`config.mk`:
```
export PLATFORM = asap7
export DESIGN_NAME = fifo_rr_scheduler
export DESIGN_NICKNAME = d
export VERILOG_FILES = /design/src/rtl/fifo_rr_scheduler.sv
export SDC_FILE = /design/constraint.sdc
export NUM_CORES = 1
export LEC_CHECK = 0
export BUFFER_PORTS_ARGS = -buffer_cell BUFx2_ASAP7_75t_R
export CAP_MARGIN = 20
export CORE_AREA = 1 1 11.2 9.4
export CORNER = BC
export DETAILED_ROUTE_END_ITERATION = 7
export DIE_AREA = 0 0 12.2 10.4
export HOLD_SLACK_MARGIN = 12.0
export PLACE_DENSITY = 0.89
export SYNTH_ARGS = -nofsm -noshare
export SYNTH_HDL_FRONTEND = slang
export SYNTH_SLANG_ARGS = --single-unit
```
`constraint.sdc`:
```
# times in ps, capacitances in fF
create_clock -name clk -period 650 [get_ports clk]
set_input_delay 97.5 -clock clk [delete_from_list [all_inputs] [get_ports clk]]
set_output_delay 97.5 -clock clk [all_outputs]
set_load 10 [all_outputs]
```
`src/rtl/fifo_rr_scheduler.sv`:
```
// fifo_rr_scheduler: round-robin drain of four source FIFOs into one
// destination FIFO. At most one pop per cycle. Each popped word is forwarded
// to the destination exactly two cycles after its pop. The scheduler honours
// the destination almost-full (pause) flag and keeps a wrapping transfer
// counter for each source.

module fifo_rr_scheduler #(
   parameter int BUS_SIZE  = 5,
   parameter int CNT_WIDTH = 8
) (
   input  logic                 clk,
   input  logic                 reset,
   input  logic                 enable,
   input  logic [3:0]           empty,
   input  logic [3:0]           src_valid,
   input  logic [BUS_SIZE-1:0]  src_data0,
   input  logic [BUS_SIZE-1:0]  src_data1,
   input  logic [BUS_SIZE-1:0]  src_data2,
   input  logic [BUS_SIZE-1:0]  src_data3,
   input  logic                 pause_dest,
   output logic [3:0]           pop,
   output logic                 push_dest,
   output logic [BUS_SIZE-1:0]  data_out,
   output logic [1:0]           src_id,
   output logic [1:0]           state,
   input  logic [1:0]           cnt_sel,
   output logic [CNT_WIDTH-1:0] cnt_out
);

   typedef enum logic [1:0] {
      IDLE  = 2'b00,
      ARB   = 2'b01,
      PAUSE = 2'b10
   } state_t;

   state_t state_q, state_d;

   // Round-robin pointer: the source granted most recently.
   logic [1:0] last_q, last_d;

   // Pop issued in the previous cycle, so the word arrives this cycle.
   logic       pend_vld_q, pend_vld_d;
   logic [1:0] pend_id_q, pend_id_d;

   // Registered destination-side outputs.
   logic                out_vld_q, out_vld_d;
   logic [BUS_SIZE-1:0] out_data_q, out_data_d;
   logic [1:0]          out_id_q, out_id_d;

   logic [CNT_WIDTH-1:0] cnt_q [4];
   logic [CNT_WIDTH-1:0] cnt_d [4];

   logic                any_ne;
   logic                pop_en;
   logic                grant_vld;
   logic [1:0]          grant_id;
   logic [1:0]          idx;
   logic                cap;
   logic [BUS_SIZE-1:0] sel_data;

   assign any_ne = ~&empty;
   assign pop_en = (state_q == ARB) && enable && !pause_dest;

   // Search for the first non-empty source, starting just after last_q.
   always_comb begin
      grant_vld = 1'b0;
      grant_id  = last_q;
      idx       = last_q;
      for (int k = 1; k <= 4; k++) begin
         idx = last_q + 2'(k);
         if (!grant_vld && !empty[idx]) begin
            grant_vld = 1'b1;
            grant_id  = idx;
         end
      end
      pop = (pop_en && grant_vld) ? (4'b0001 << grant_id) : 4'b0000;
   end

   // FSM next state. A pause that arrives while leaving IDLE sends the FSM to PAUSE.
   always_comb begin
      state_d = state_q;
      case (state_q)
         IDLE: begin
            if (enable && any_ne) state_d = pause_dest ? PAUSE : ARB;
         end
         ARB: begin
            if (pause_dest)                state_d = PAUSE;
            else if (!enable || !any_ne)   state_d = IDLE;
         end
         PAUSE: begin
            if (!pause_dest) state_d = (enable && any_ne) ? ARB : IDLE;
         end
         default: state_d = IDLE;
      endcase
   end

   // Select the word returned by the source that was popped last cycle.
   always_comb begin
      case (pend_id_q)
         2'd0:    sel_data = src_data0;
         2'd1:    sel_data = src_data1;
         2'd2:    sel_data = src_data2;
         default: sel_data = src_data3;
      endcase
   end

   // Capture the returned word into the output stage and count the transfer.
   always_comb begin
      cap        = pend_vld_q && src_valid[pend_id_q];
      pend_vld_d = |pop;
      pend_id_d  = grant_id;
      last_d     = (|pop) ? grant_id : last_q;
      out_vld_d  = cap;
      out_data_d = cap ? sel_data  : out_data_q;
      out_id_d   = cap ? pend_id_q : out_id_q;
      for (int i = 0; i < 4; i++) cnt_d[i] = cnt_q[i];
      if (cap) cnt_d[pend_id_q] = cnt_q[pend_id_q] + 1'b1;
   end

   // All state registers. Reset discards in-flight words.
   always_ff @(posedge clk or posedge reset) begin
      if (reset) begin
         state_q    <= IDLE;
         last_q     <= 2'd3;
         pend_vld_q <= 1'b0;
         pend_id_q  <= 2'd0;
         out_vld_q  <= 1'b0;
         out_data_q <= '0;
         out_id_q   <= 2'd0;
         for (int i = 0; i < 4; i++) cnt_q[i] <= '0;
      end else begin
         state_q    <= state_d;
         last_q     <= last_d;
         pend_vld_q <= pend_vld_d;
         pend_id_q  <= pend_id_d;
         out_vld_q  <= out_vld_d;
         out_data_q <= out_data_d;
         out_id_q   <= out_id_d;
         for (int i = 0; i < 4; i++) cnt_q[i] <= cnt_d[i];
      end
   end

   assign push_dest = out_vld_q;
   assign data_out  = out_data_q;
   assign src_id    = out_id_q;
   assign state     = state_q;
   assign cnt_out   = cnt_q[cnt_sel];

endmodule

```
==> reports/qor.csv, run 1 <==
metric;value;unit
Setup Viol. Count Final;0;
Highest Clock Rate;2870;MHz
post-synthesis instance area;44.5;sq um
ratio of final minimum period to clock period;0.536;
maximum level of the CTS H-tree;2;
category of the worst setup path capture point;output pin;
max-slew violation total from the final report;0;
switch share;0.449;
worst slew slack as a fraction of its limit;0.644;
gr ovfl total;0;
proportion of power drawn by flip-flops and latches;0.343;
Overall Global Routing Usage;0.0832;
max capacitance violation total;0;
number of buffers added by the clock tree synthesis step;5;
Via density;6.70;
I/O Pins;56;
Post-DRT Antenna Nets;0;
area of the die;127;sq um
detailed-routing iteration count for the pre-antenna-repair pass;4;
number of instances in the placed design;480;
die height;10.4;microns
number of standard-cell rows in the floorplan;30;
total negative slack for setup checks;0;ps
Hold Violations, Final;0;
Starting Density;0.541;
setup repair after global routing missed its margin;no;
final setup skew;5.22;ps
fill cell instance count of the final layout;446;
Clock Power Share;0.099;
arrival time of data at the critical path endpoint;251;ps
status;finished, final reports clean;
count of cell types in the netlist;30;
number of gates resized after cts;0;
class of the tightest hold or removal check;flip-flop to flip-flop;
number of design-rule violations left by the first detailed-router iteration;65;
placed wire-length estimate;628;microns
Skew-Pair Late Insertion Delay;42;ps
share of the core filled with cells;0.621;
Avg Inst Size Synth;0.131;sq um
Pwr per Cell Area;11900;nW/um^2
area overhead of the layout relative to synthesis;14.8;%
count of input and output buffers;55;
share of synthesized area occupied by flip-flops and latches;0.400;
maximum vdd ir drop;4.00;mV
DRC violation count after routing;0;
maximum fanout along the worst path;4;
Final GP Congestion;0.569;
number of storage elements in the synthesis netlist;47;
Antenna diodes;0;
power share of the combinational group;0.558;
Leakage Power;0.0253;uW
total via count in the routed design;3268;
post-route insts no fill;488;
post-layout minimum cycle time;348;ps
Post-Syn Instances;340;
total net switching power;273;uW
Post-Route WL;871;microns
vias in the first global route;3050;
tightest hold margin;39.5;ps
register area;17.8;sq um
pin count of the biggest net entering global routing;48;
post-DR wirelength/cell;1.78;microns
worst slew pin tran;114;ps
die width;12.2;microns
root buffer cell;BUFx2_ASAP7_75t_R;
count of warnings emitted by yosys;1;
Post-CTS Hold Fix Bufs;0;
Internal Power;334;uW
wire length of the first global-routing pass;1400;microns
critical path launch point type;input pin;
clock tree from TritonCTS;done;
area of combinational cells with multiple inputs;22.5;sq um
Final nets;461;
CP Class;input pin to output pin;
Placeable Area;82.2;sq um
setup fix buffers added after clock tree synthesis;0;
share of post-route cells with drive strength above 1;0.339;
Clock Sink Count;47;
clock transition time at the flip-flop clock pins of the worst setup and hold paths;31;ps
clock buffer depth;2;
critical path required time;553;ps
-- kinds of logic (layout without fill, tap and decap cells) --
family,Yosys count,after routing,share of synthesized area
AO/OA/AOI/OAI,107,107,0.257
XOR/XNOR,8,8,0.0301
buffers and inverters,70,112,0.0943
flip-flops,47,47,0.400
other,1,47,0.000983
AND/OR/NAND/NOR,107,107,0.217
-- cells in the final DEF (no fill, tap or decap), types with 2 or more instances in the layout --
cell type / Yosys / layout
OR2x2_ASAP7_75t_R: 2 / 2
BUFx2_ASAP7_75t_R: 13 / 61
OA211x2_ASAP7_75t_R: 26 / 26
NAND2x1_ASAP7_75t_R: 43 / 43
AO21x1_ASAP7_75t_R: 42 / 42
AND2x2_ASAP7_75t_R: 13 / 13
NOR2x1_ASAP7_75t_R: 26 / 26
TIEHIx1_ASAP7_75t_R: 1 / 47
XOR2x2_ASAP7_75t_R: 4 / 4
OAI21x1_ASAP7_75t_R: 4 / 4
AO211x2_ASAP7_75t_R: 4 / 4
OA21x2_ASAP7_75t_R: 25 / 25
BUFx3_ASAP7_75t_R: 5 / 2
AND3x1_ASAP7_75t_R: 11 / 11
INVx1_ASAP7_75t_R: 45 / 45
AOI21x1_ASAP7_75t_R: 2 / 2
XNOR2x1_ASAP7_75t_R: 4 / 4
DFFASRHQNx1_ASAP7_75t_R: 47 / 47
INVx2_ASAP7_75t_R: 2 / 2
OR3x1_ASAP7_75t_R: 6 / 6
OR3x2_ASAP7_75t_R: 2 / 2
-- power by group through the flow --
stage	registers, uW	logic, uW	clock network [uW]
floorplan	198	314	0
global placement	210	333	0
detailed placement	211	336	0
CTS	208	338	60.1
global route	211	351	62.2
finish	208	339	59.9
-- cell type report --
cell class,instances,share of cell area
clock buffer,7,0.0131
sequential,47,0.349
timing repair buffer,57,0.0819
clock inverter,1,0.00171
inverter,47,0.0408
tap,60,0.0342
tie,47,0.0402
multi-input combinational,222,0.439
-- stage by stage --
stage | cell area, sq um | setup slack (ps) | power (uW)
CTS | 51.1 | 303 | 606
detailed placement | 50.3 | 303 | 548
floorplan | 46.5 | 326 | 512
global placement | 50.3 | 305 | 543
finish | 51.1 | 302 | 607
global route | 51.1 | 294 | 625
-- Yosys cell counts --
| cell | n | area [sq um] |
|---|---|---|
| NAND2x1_ASAP7_75t_R | 43 | 3.76 |
| OA222x2_ASAP7_75t_R | 1 | 0.175 |
| DFFASRHQNx1_ASAP7_75t_R | 47 | 17.8 |
| OA211x2_ASAP7_75t_R | 26 | 3.03 |
| AND3x1_ASAP7_75t_R | 11 | 0.962 |
| AOI21x1_ASAP7_75t_R | 2 | 0.233 |
| BUFx2_ASAP7_75t_R | 13 | 0.948 |
| OR4x1_ASAP7_75t_R | 1 | 0.102 |
| OA21x2_ASAP7_75t_R | 25 | 2.55 |
| AND4x1_ASAP7_75t_R | 1 | 0.102 |
| OR3x2_ASAP7_75t_R | 2 | 0.204 |
| OR3x1_ASAP7_75t_R | 6 | 0.525 |
| AO211x2_ASAP7_75t_R | 4 | 0.933 |
| INVx2_ASAP7_75t_R | 2 | 0.117 |
| OAI21x1_ASAP7_75t_R | 4 | 0.467 |
| XNOR2x1_ASAP7_75t_R | 4 | 0.700 |
| AND2x2_ASAP7_75t_R | 13 | 1.14 |
| AND5x2_ASAP7_75t_R | 1 | 0.292 |
| INVx1_ASAP7_75t_R | 45 | 1.97 |
| AO22x1_ASAP7_75t_R | 1 | 0.131 |
| OR2x2_ASAP7_75t_R | 2 | 0.175 |
| OR5x1_ASAP7_75t_R | 1 | 0.117 |
| NOR2x1_ASAP7_75t_R | 26 | 2.27 |
| BUFx6f_ASAP7_75t_R | 5 | 0.729 |
| AOI22x1_ASAP7_75t_R | 1 | 0.146 |
| AO32x1_ASAP7_75t_R | 1 | 0.117 |
| AO21x1_ASAP7_75t_R | 42 | 3.67 |
| XOR2x2_ASAP7_75t_R | 4 | 0.642 |
| BUFx3_ASAP7_75t_R | 5 | 0.437 |
| TIEHIx1_ASAP7_75t_R | 1 | 0.0437 |
-- metal layers --
metal / wire [microns] / share of wire / vias up / track usage
M7: 0 / 0 / - / 0
M6: 2 / 0.0023 / 0 / 0
M5: 35 / 0.040 / 3 / 0.0253
M4: 89 / 0.10 / 41 / 0.0197
M3: 440 / 0.51 / 226 / 0.174
M2: 303 / 0.35 / 1754 / 0.186
M1: - / - / 1244 / -
-- critical path: stages --
cell,delay (ps)
BUFx2_ASAP7_75t_R,14
INVx1_ASAP7_75t_R,6
AO22x1_ASAP7_75t_R,17
AO32x1_ASAP7_75t_R,21
AOI21x1_ASAP7_75t_R,12
OR5x1_ASAP7_75t_R,45
NOR2x1_ASAP7_75t_R,10
BUFx2_ASAP7_75t_R,26
-- sequential cells by signal, indices dropped and copies added, names as in the netlist --
signal	count
cnt_q	32
data_out	5
last_q	2
pend_id_q	2
pend_vld_q	1
push_dest	1
src_id	2
state	2
-- final timing paths --
| path | start | to | slack (ps) | cells after the start |
|---|---|---|---|---|
| min in group asynchronous | reset | cnt_q[5] | 84 | 3 |
| hold / removal | data_out[4] | data_out[4] | 39 | 1 |
| setup reg to reg | pend_id_q[0] | cnt_q[25] | 303 | 6 |
| hold reg to reg | data_out[4] | data_out[4] | 39 | 1 |
| setup / recovery | empty[3] | pop[3] | 302 | 8 |
| max in group asynchronous | reset | last_q[0] | 518 | 3 |
Note: power is estimated with default switching activity, not from simulation.
==> run 2: changes to the inputs <==
- ABC_AREA: default -> 1
- CORE_AREA: 1 1 11.2 9.4 -> 1 1 11.8 9.9
- DIE_AREA: 0 0 12.2 10.4 -> 0 0 12.8 10.9
- PLACE_DENSITY: 0.89 -> 0.88
- clock period: 650 -> 320 ps (I/O delays scaled with it)
==> run 2 against run 1 <==
Effect of this change: die area is 10% higher; the flow now finishes with violations (negative setup slack); highest routed layer is now M5; wire length is 7.0% higher; largest power group unchanged; sequential share of layout area is 2.6 points lower; global-route usage is 0.13 points lower; clock skew is 2.0 ps lower; design area is 8.0% higher; critical path type is now flip-flop to output pin.
==> reports/qor.csv, run 2 <==
metric;value;unit;change
status;complete, but fails checks;;
violated checks;negative setup slack;;
detailed-routing iteration count for the pre-antenna-repair pass;4;;unchanged
Starting Density;0.508;;-0.0336
die width;12.8;microns;+4.9%
delay-heaviest family, CP;simple AND/OR/NAND/NOR gates;;
highest metal used;M5;;
standard cell with the maximum stage delay on the critical path;DFFASRHQNx1_ASAP7_75t_R;;
arrival time of data at the critical path endpoint;277;ps;+26 ps
number of design-rule violations left by the first detailed-router iteration;60;;-7.7%
Leakage Power;0.0278;uW;+10%
class of the tightest hold or removal check;input pin to flip-flop;;
gr ovfl total;0;;unchanged
I/O Pins;56;;unchanged
Final GP Congestion;0.565;;-0.67%
maximum level of the CTS H-tree;2;;unchanged
root buffer cell;BUFx4_ASAP7_75t_R;;
number of buffers added by the clock tree synthesis step;5;;unchanged
final setup skew;3.19;ps;-2.03 ps
setup repair after global routing missed its margin;yes;;
main area contributors after synthesis;DFFASRHQNx1_ASAP7_75t_R 38%, AO21x1_ASAP7_75t_R 10%, NOR2x1_ASAP7_75t_R 8.4%, NAND2x1_ASAP7_75t_R 7.1%, OAI21x1_ASAP7_75t_R 6.9%;;
sum of buffers and inverters on the critical path;3;;unchanged
number of standard-cell rows in the floorplan;32;;+6.7%
area overhead of the layout relative to synthesis;17.1;%;
post-layout minimum cycle time;325;ps;
Post-DRT Antenna Nets;0;;unchanged
ratio of final minimum period to clock period;1.01;;
area share of the largest cell type after synthesis;0.378;;-0.0223
Place WS;32.9;ps;-270 ps
fill cell instance count of the final layout;488;;+9.4%
Overall Global Routing Usage;0.0819;;-0.00131
Post-Route WL;932;microns;+7.0%
area of the die;140;sq um;+10%
max FFs per register;32;;unchanged
Critical Path, Cell by Cell;BUFx3 -> NAND2x2 -> OAI21x1 -> NAND2x1 -> NAND2x1 -> NAND2x1 -> NOR2x1 -> INVx2 -> OAI21x1 -> OAI21x1 -> AND2x2 -> BUFx6f;;
pin count of the biggest net entering global routing;48;;unchanged
Skew-Pair Late Insertion Delay;43;ps;about the same
Highest Clock Rate;3080;MHz;
Post-Syn Instances;357;;+5.0%
Antenna diodes;0;;unchanged
commonest non-fill, non-tap cell in the layout;AO21x1_ASAP7_75t_R;;
wire length of the first global-routing pass;1510;microns;+7.7%
die height;10.9;microns;+4.8%
most common cell in the synthesized netlist;AO21x1_ASAP7_75t_R;;
critical path launch point type;flip-flop;;
clock tree from TritonCTS;done;;
commonest cells after routing, fill and taps aside;54 x AO21x1_ASAP7_75t_R, 51 x BUFx2_ASAP7_75t_R, 47 x DFFASRHQNx1_ASAP7_75t_R, 47 x TIEHIx1_ASAP7_75t_R, 45 x NOR2x1_ASAP7_75t_R;;
Avg Inst Size Synth;0.132;sq um;+0.85%
Via density;6.66;;-0.57%
longest individual stage delay on the worst path;56;ps;+11 ps
share of synthesized area occupied by flip-flops and latches;0.378;;-0.0223
Post-synth top flop;DFFASRHQNx1_ASAP7_75t_R;;
DRC violation count after routing;0;;unchanged
worst slew pin tran;125;ps;+10.8 ps
max capacitance violation total;0;;unchanged
synth cell count leaders;54 x AO21x1_ASAP7_75t_R, 47 x DFFASRHQNx1_ASAP7_75t_R, 45 x NOR2x1_ASAP7_75t_R;;
M3 wire len;472;microns;+7.3%
tightest hold margin;20.2;ps;-19.3 ps
wl on M2;314;microns;+3.6%
share of post-route cells with drive strength above 1;0.265;;-0.0736
minimum setup slack in the final design;-4.78;ps;-306 ps
count of cell types in the netlist;31;;+3.3%
CP Class;flip-flop to output pin;;
placed wire-length estimate;723;microns;+15%
category of the worst setup path capture point;output pin;;
post-DR wirelength/cell;1.78;microns;-0.35%
max-slew violation total from the final report;0;;unchanged
clock buffer depth;2;;unchanged
number of storage elements in the synthesis netlist;47;;unchanged
count of input and output buffers;55;;unchanged
total length of routed M4 wires;102;microns;+15%
share of flip-flops with an asynchronous set or reset;1.00;;unchanged
Placeable Area;92.8;sq um;+13%
Final nets;495;;+7.4%
top register by number of flip-flops;cnt_q;;
post-synthesis instance area;47.1;sq um;+5.9%
vias in the first global route;3280;;+7.5%
maximum fanout along the worst path;5;;+1
worst slew slack as a fraction of its limit;0.611;;-0.0337
count of warnings emitted by yosys;1;;unchanged
cell type with the largest total area after synthesis;DFFASRHQNx1_ASAP7_75t_R;;
Setup Viol. Count Final;4;;+4
total negative slack for setup checks;-14.1;ps;-14.1 ps
clock transition time at the flip-flop clock pins of the worst setup and hold paths;19;ps;-12 ps
Clock Sink Count;47;;unchanged
total via count in the routed design;3489;;+6.8%
critical path required time;272;ps;-280 ps
maximum vdd ir drop;8.96;mV;+120%
Hold Violations, Final;0;;unchanged
Pwr per Cell Area;27600;nW/um^2;+130%
run 2: cell count changes in the layout (fill, tap and decap cells not counted), moves of 7 or more:
cell,change
OA21x2_ASAP7_75t_R,-14
OAI21x1_ASAP7_75t_R,+24
BUFx2_ASAP7_75t_R,-10
AOI21x1_ASAP7_75t_R,+11
AO21x1_ASAP7_75t_R,+12
AND3x1_ASAP7_75t_R,-8
BUFx3_ASAP7_75t_R,+10
NOR2x1_ASAP7_75t_R,+19
OA211x2_ASAP7_75t_R,-25
NOR2x2_ASAP7_75t_R,+7
run 2: final timing paths:
path	cells after the start	from	end	slack (ps)
setup / recovery	12	last_q[0]	pop[1]	-5
hold / removal	3	pause_dest	state[0]	20
setup reg to reg	7	pend_id_q[0]	cnt_q[16]	35
hold reg to reg	1	data_out[3]	data_out[3]	39
max in group asynchronous	3	reset	last_q[0]	249
min in group asynchronous	3	reset	state[1]	29
run 2: area by class of cell:
type	count	area [sq um]	share of cell area
inverter	51	2.43	0.0441
timing repair buffer	67	5.35	0.0970
sequential	47	17.8	0.323
clock inverter	1	0.0875	0.00159
clock buffer	5	0.510	0.00925
multi-input combinational	242	25.1	0.454
tie	47	2.06	0.0373
tap	64	1.87	0.0338
run 2: kinds of logic after synthesis:
group | count (synthesis) | synth area share
flops | 47 | 0.378
simple gates | 108 | 0.219
xor+xnor | 9 | 0.0306
other cells | 1 | 0.000928
compound gates | 125 | 0.282
buf+inv | 67 | 0.0894
run 2: per-layer routing:
| layer | vias up | GRT usage |
|---|---|---|
| M7 | - | 0 |
| M6 | 0 | 0 |
| M5 | 0 | 0.0292 |
| M4 | 42 | 0.0166 |
| M3 | 237 | 0.169 |
| M2 | 1892 | 0.184 |
| M1 | 1318 | - |
run 2: repair_timing:
item / in CTS / in global routing
hold endpoints to repair: 0 / 0
setup buffers: 5 / 0
setup endpoints to repair: 4 / 4
pin swaps: 1 / 2
hold buffers: 0 / 0
resized for setup: 12 / 2
run 2: metrics by stage:
stage,utilization,power (uW),cells,cell area (sq um)
after floorplan,-,1290,403,49.1
after global placement,0.580,1370,513,53.8
after detailed placement,0.580,1380,513,53.8
after CTS,0.594,1520,524,55.1
after global routing,0.594,1570,524,55.2
final,0.594,1520,524,55.2
run 2: worst reg2reg max path, stage by stage, from the launching register on:
cell and delay [ps]:
DFFASRHQNx1_ASAP7_75t_R 74, NOR2x1_ASAP7_75t_R 48, AO22x1_ASAP7_75t_R 30, OAI21x1_ASAP7_75t_R 33, INVx2_ASAP7_75t_R 34, AND2x4_ASAP7_75t_R 31
NOR2x1_ASAP7_75t_R 12, AO21x1_ASAP7_75t_R 13
run 2: where the power goes:
| group | leakage (uW) | switching [uW] | internal [uW] |
|---|---|---|---|
| combinational | 0.0219 | 623 | 390 |
| clock | 0.000446 | 68.2 | 39.8 |
| sequential | 0.00551 | 87.9 | 316 |
==> run 3: changes to the inputs <==
- ABC_AREA: 1 -> default
- CORE_AREA: 1 1 11.8 9.9 -> 1 1 11.5 9.6
- DIE_AREA: 0 0 12.8 10.9 -> 0 0 12.5 10.6
==> run 3 against run 2 <==
Effect of this change: the flow now finishes without violations; cell count shrank 5.9%; worst setup slack gained 28 ps; first-iteration DRC count grew 55%; register-to-register slack gained 12 ps; highest routed layer unchanged.
==> reports/qor.csv, run 3 (synthesized netlist as in run 1, its figures left out) <==
metric;value;unit;change
Leakage Power;0.0255;uW;-8.5%
final setup skew;4.90;ps;+1.72 ps
critical path launch point type;flip-flop;;
commonest non-fill, non-tap cell in the layout;BUFx2_ASAP7_75t_R;;
longest individual stage delay on the worst path;57;ps;about the same
root buffer cell;BUFx2_ASAP7_75t_R;;
delay-heaviest family, CP;flip-flops;;
Pwr per Cell Area;24000;nW/um^2;-13%
source of the worst register-to-register timing path;pend_id_q[1];;
placed wire-length estimate;644;microns;-11%
Post-DRT Antenna Nets;0;;unchanged
clock transition time at the flip-flop clock pins of the worst setup and hold paths;30;ps;+12 ps
Setup Viol. Count Final;0;;-4
die height;10.6;microns;-2.8%
fill cell instance count of the final layout;462;;-5.3%
number of buffers added by the clock tree synthesis step;5;;unchanged
post-DR wirelength/cell;1.78;microns;about the same
sink of the worst hold path;data_out[2];;
clock buffer depth;2;;unchanged
endpoint of the worst-slack reg-to-reg timing path;cnt_q[7];;
number of gates resized after cts;0;;-12
Placeable Area;87.2;sq um;-6.0%
final design instance area without fill;51.4;sq um;-6.8%
post-route insts no fill;493;;-5.9%
number of instances in the placed design;485;;-5.5%
worst slew pin tran;123;ps;-1.83 ps
commonest cells after routing, fill and taps aside;62 x BUFx2_ASAP7_75t_R, 47 x DFFASRHQNx1_ASAP7_75t_R, 47 x TIEHIx1_ASAP7_75t_R;;
gr ovfl total;0;;unchanged
total negative slack for setup checks;0;ps;+14.1 ps
share of post-route cells with drive strength above 1;0.343;;+0.0782
standard cell with the maximum stage delay on the critical path;DFFASRHQNx1_ASAP7_75t_R;;
Post-Route WL;876;microns;-6.0%
CP Class;flip-flop to output pin;;
count of input and output buffers;55;;unchanged
arrival time of data at the critical path endpoint;248;ps;-28 ps
Highest Clock Rate;3370;MHz;+9.6%
Antenna diodes;0;;unchanged
worst reg2reg path depth;7;;unchanged
minimum setup slack in the final design;23.5;ps;+28.3 ps
number of design-rule violations left by the first detailed-router iteration;93;;+55%
class of the tightest hold or removal check;input pin to flip-flop;;
Starting Density;0.510;;+0.00259
reg-to-reg slack, setup;47;ps;+12 ps
category of the worst setup path capture point;output pin;;
wire length of the first global-routing pass;1410;microns;-6.2%
Post-CTS Hold Fix Bufs;0;;unchanged
critical path required time;272;ps;about the same
Final GP Congestion;0.597;;+5.7%
clock tree from TritonCTS;done;;
setup repair after global routing missed its margin;no;;
max FFs per register;32;;unchanged
Hold Violations, Final;0;;unchanged
cell depth of the worst hold path;2;;-1
number of standard-cell rows in the floorplan;31;;-3.1%
Clock Sink Count;47;;unchanged
I/O Pins;56;;unchanged
maximum level of the CTS H-tree;2;;unchanged
DRC violation count after routing;0;;unchanged
status;finished, final reports clean;;
Place WS;56.5;ps;+23.6 ps
origin of the worst min-delay path;src_data3[2];;
max capacitance violation total;0;;unchanged
Via density;6.79;;+1.9%
die width;12.5;microns;-2.3%
pin count of the biggest net entering global routing;33;;-31%
max-slew violation total from the final report;0;;unchanged
setup fix buffers added after clock tree synthesis;0;;-5
post-layout minimum cycle time;296;ps;-28.3 ps
area overhead of the layout relative to synthesis;15.5;%;
detailed-routing iteration count for the pre-antenna-repair pass;4;;unchanged
sum of buffers and inverters on the critical path;2;;-1
maximum vdd ir drop;7.86;mV;-12%
Overall Global Routing Usage;0.0825;;+0.000653
maximum fanout along the worst path;4;;-1
Final nets;464;;-6.3%
area of the die;133;sq um;-5.0%
Skew-Pair Late Insertion Delay;42;ps;about the same
Critical Path, Cell by Cell;INVx1 -> AO22x1 -> AO32x1 -> AOI21x1 -> OR5x1 -> NOR2x1 -> BUFx2;;
vias in the first global route;3105;;-5.3%
DP Area;50.7;sq um;-5.9%
top register by number of flip-flops;cnt_q;;
total via count in the routed design;3346;;-4.1%
ratio of final minimum period to clock period;0.926;;-0.0885
worst slew slack as a fraction of its limit;0.616;;+0.00572
==> run 3: area by class of cell <==
| type | count | area (sq um) | share of cell area |
|---|---|---|---|
| multi-input combinational | 222 | 22.5 | 0.437 |
| sequential | 47 | 17.8 | 0.347 |
| inverter | 47 | 2.08 | 0.0406 |
| clock buffer | 8 | 0.744 | 0.0145 |
| tie | 47 | 2.06 | 0.0400 |
| timing repair buffer | 60 | 4.45 | 0.0865 |
| tap | 62 | 1.81 | 0.0352 |
==> run 3: worst max path at each step <==
stage | from | endpoint | slack [ps] | cells after the start
2_1_floorplan | last_q[1] | pop[0] | 83 | 7
3_3_place_gp | pend_id_q[1] | cnt_q[31] | 61 | 7
3_5_place_dp | pend_id_q[1] | cnt_q[7] | 56 | 7
4_1_cts | last_q[0] | pop[1] | 23 | 7
5_1_grt | last_q[0] | pop[1] | 16 | 7
6_report | last_q[0] | pop[3] | 24 | 7
==> run 3: power breakdown <==
group	switching, uW	leakage, uW	internal, uW
Clock	68.7	0.000533	50.3
Combinational	389	0.0196	313
Sequential	92.6	0.00533	322
==> run 3: routing by layer <==
layer	global-route usage	vias to the layer above	routed length, microns	part of all wire
M1	-	1249	-	-
M5	0.0267	0	39	0.045
M2	0.192	1807	296	0.34
M6	0	0	0	0
M4	0.0231	44	114	0.13
M3	0.162	246	425	0.49
M7	0	-	0	0
==> run 3: per-stage QoR <==
stage	total power [uW]	hold WS, ps	utilization
after detailed placement	1120	38.8	0.581
after floorplan	1040	36.9	-
after CTS	1230	18.2	0.589
final	1240	18.6	0.589
after global routing	1270	16.2	0.589
after global placement	1110	38.5	0.581
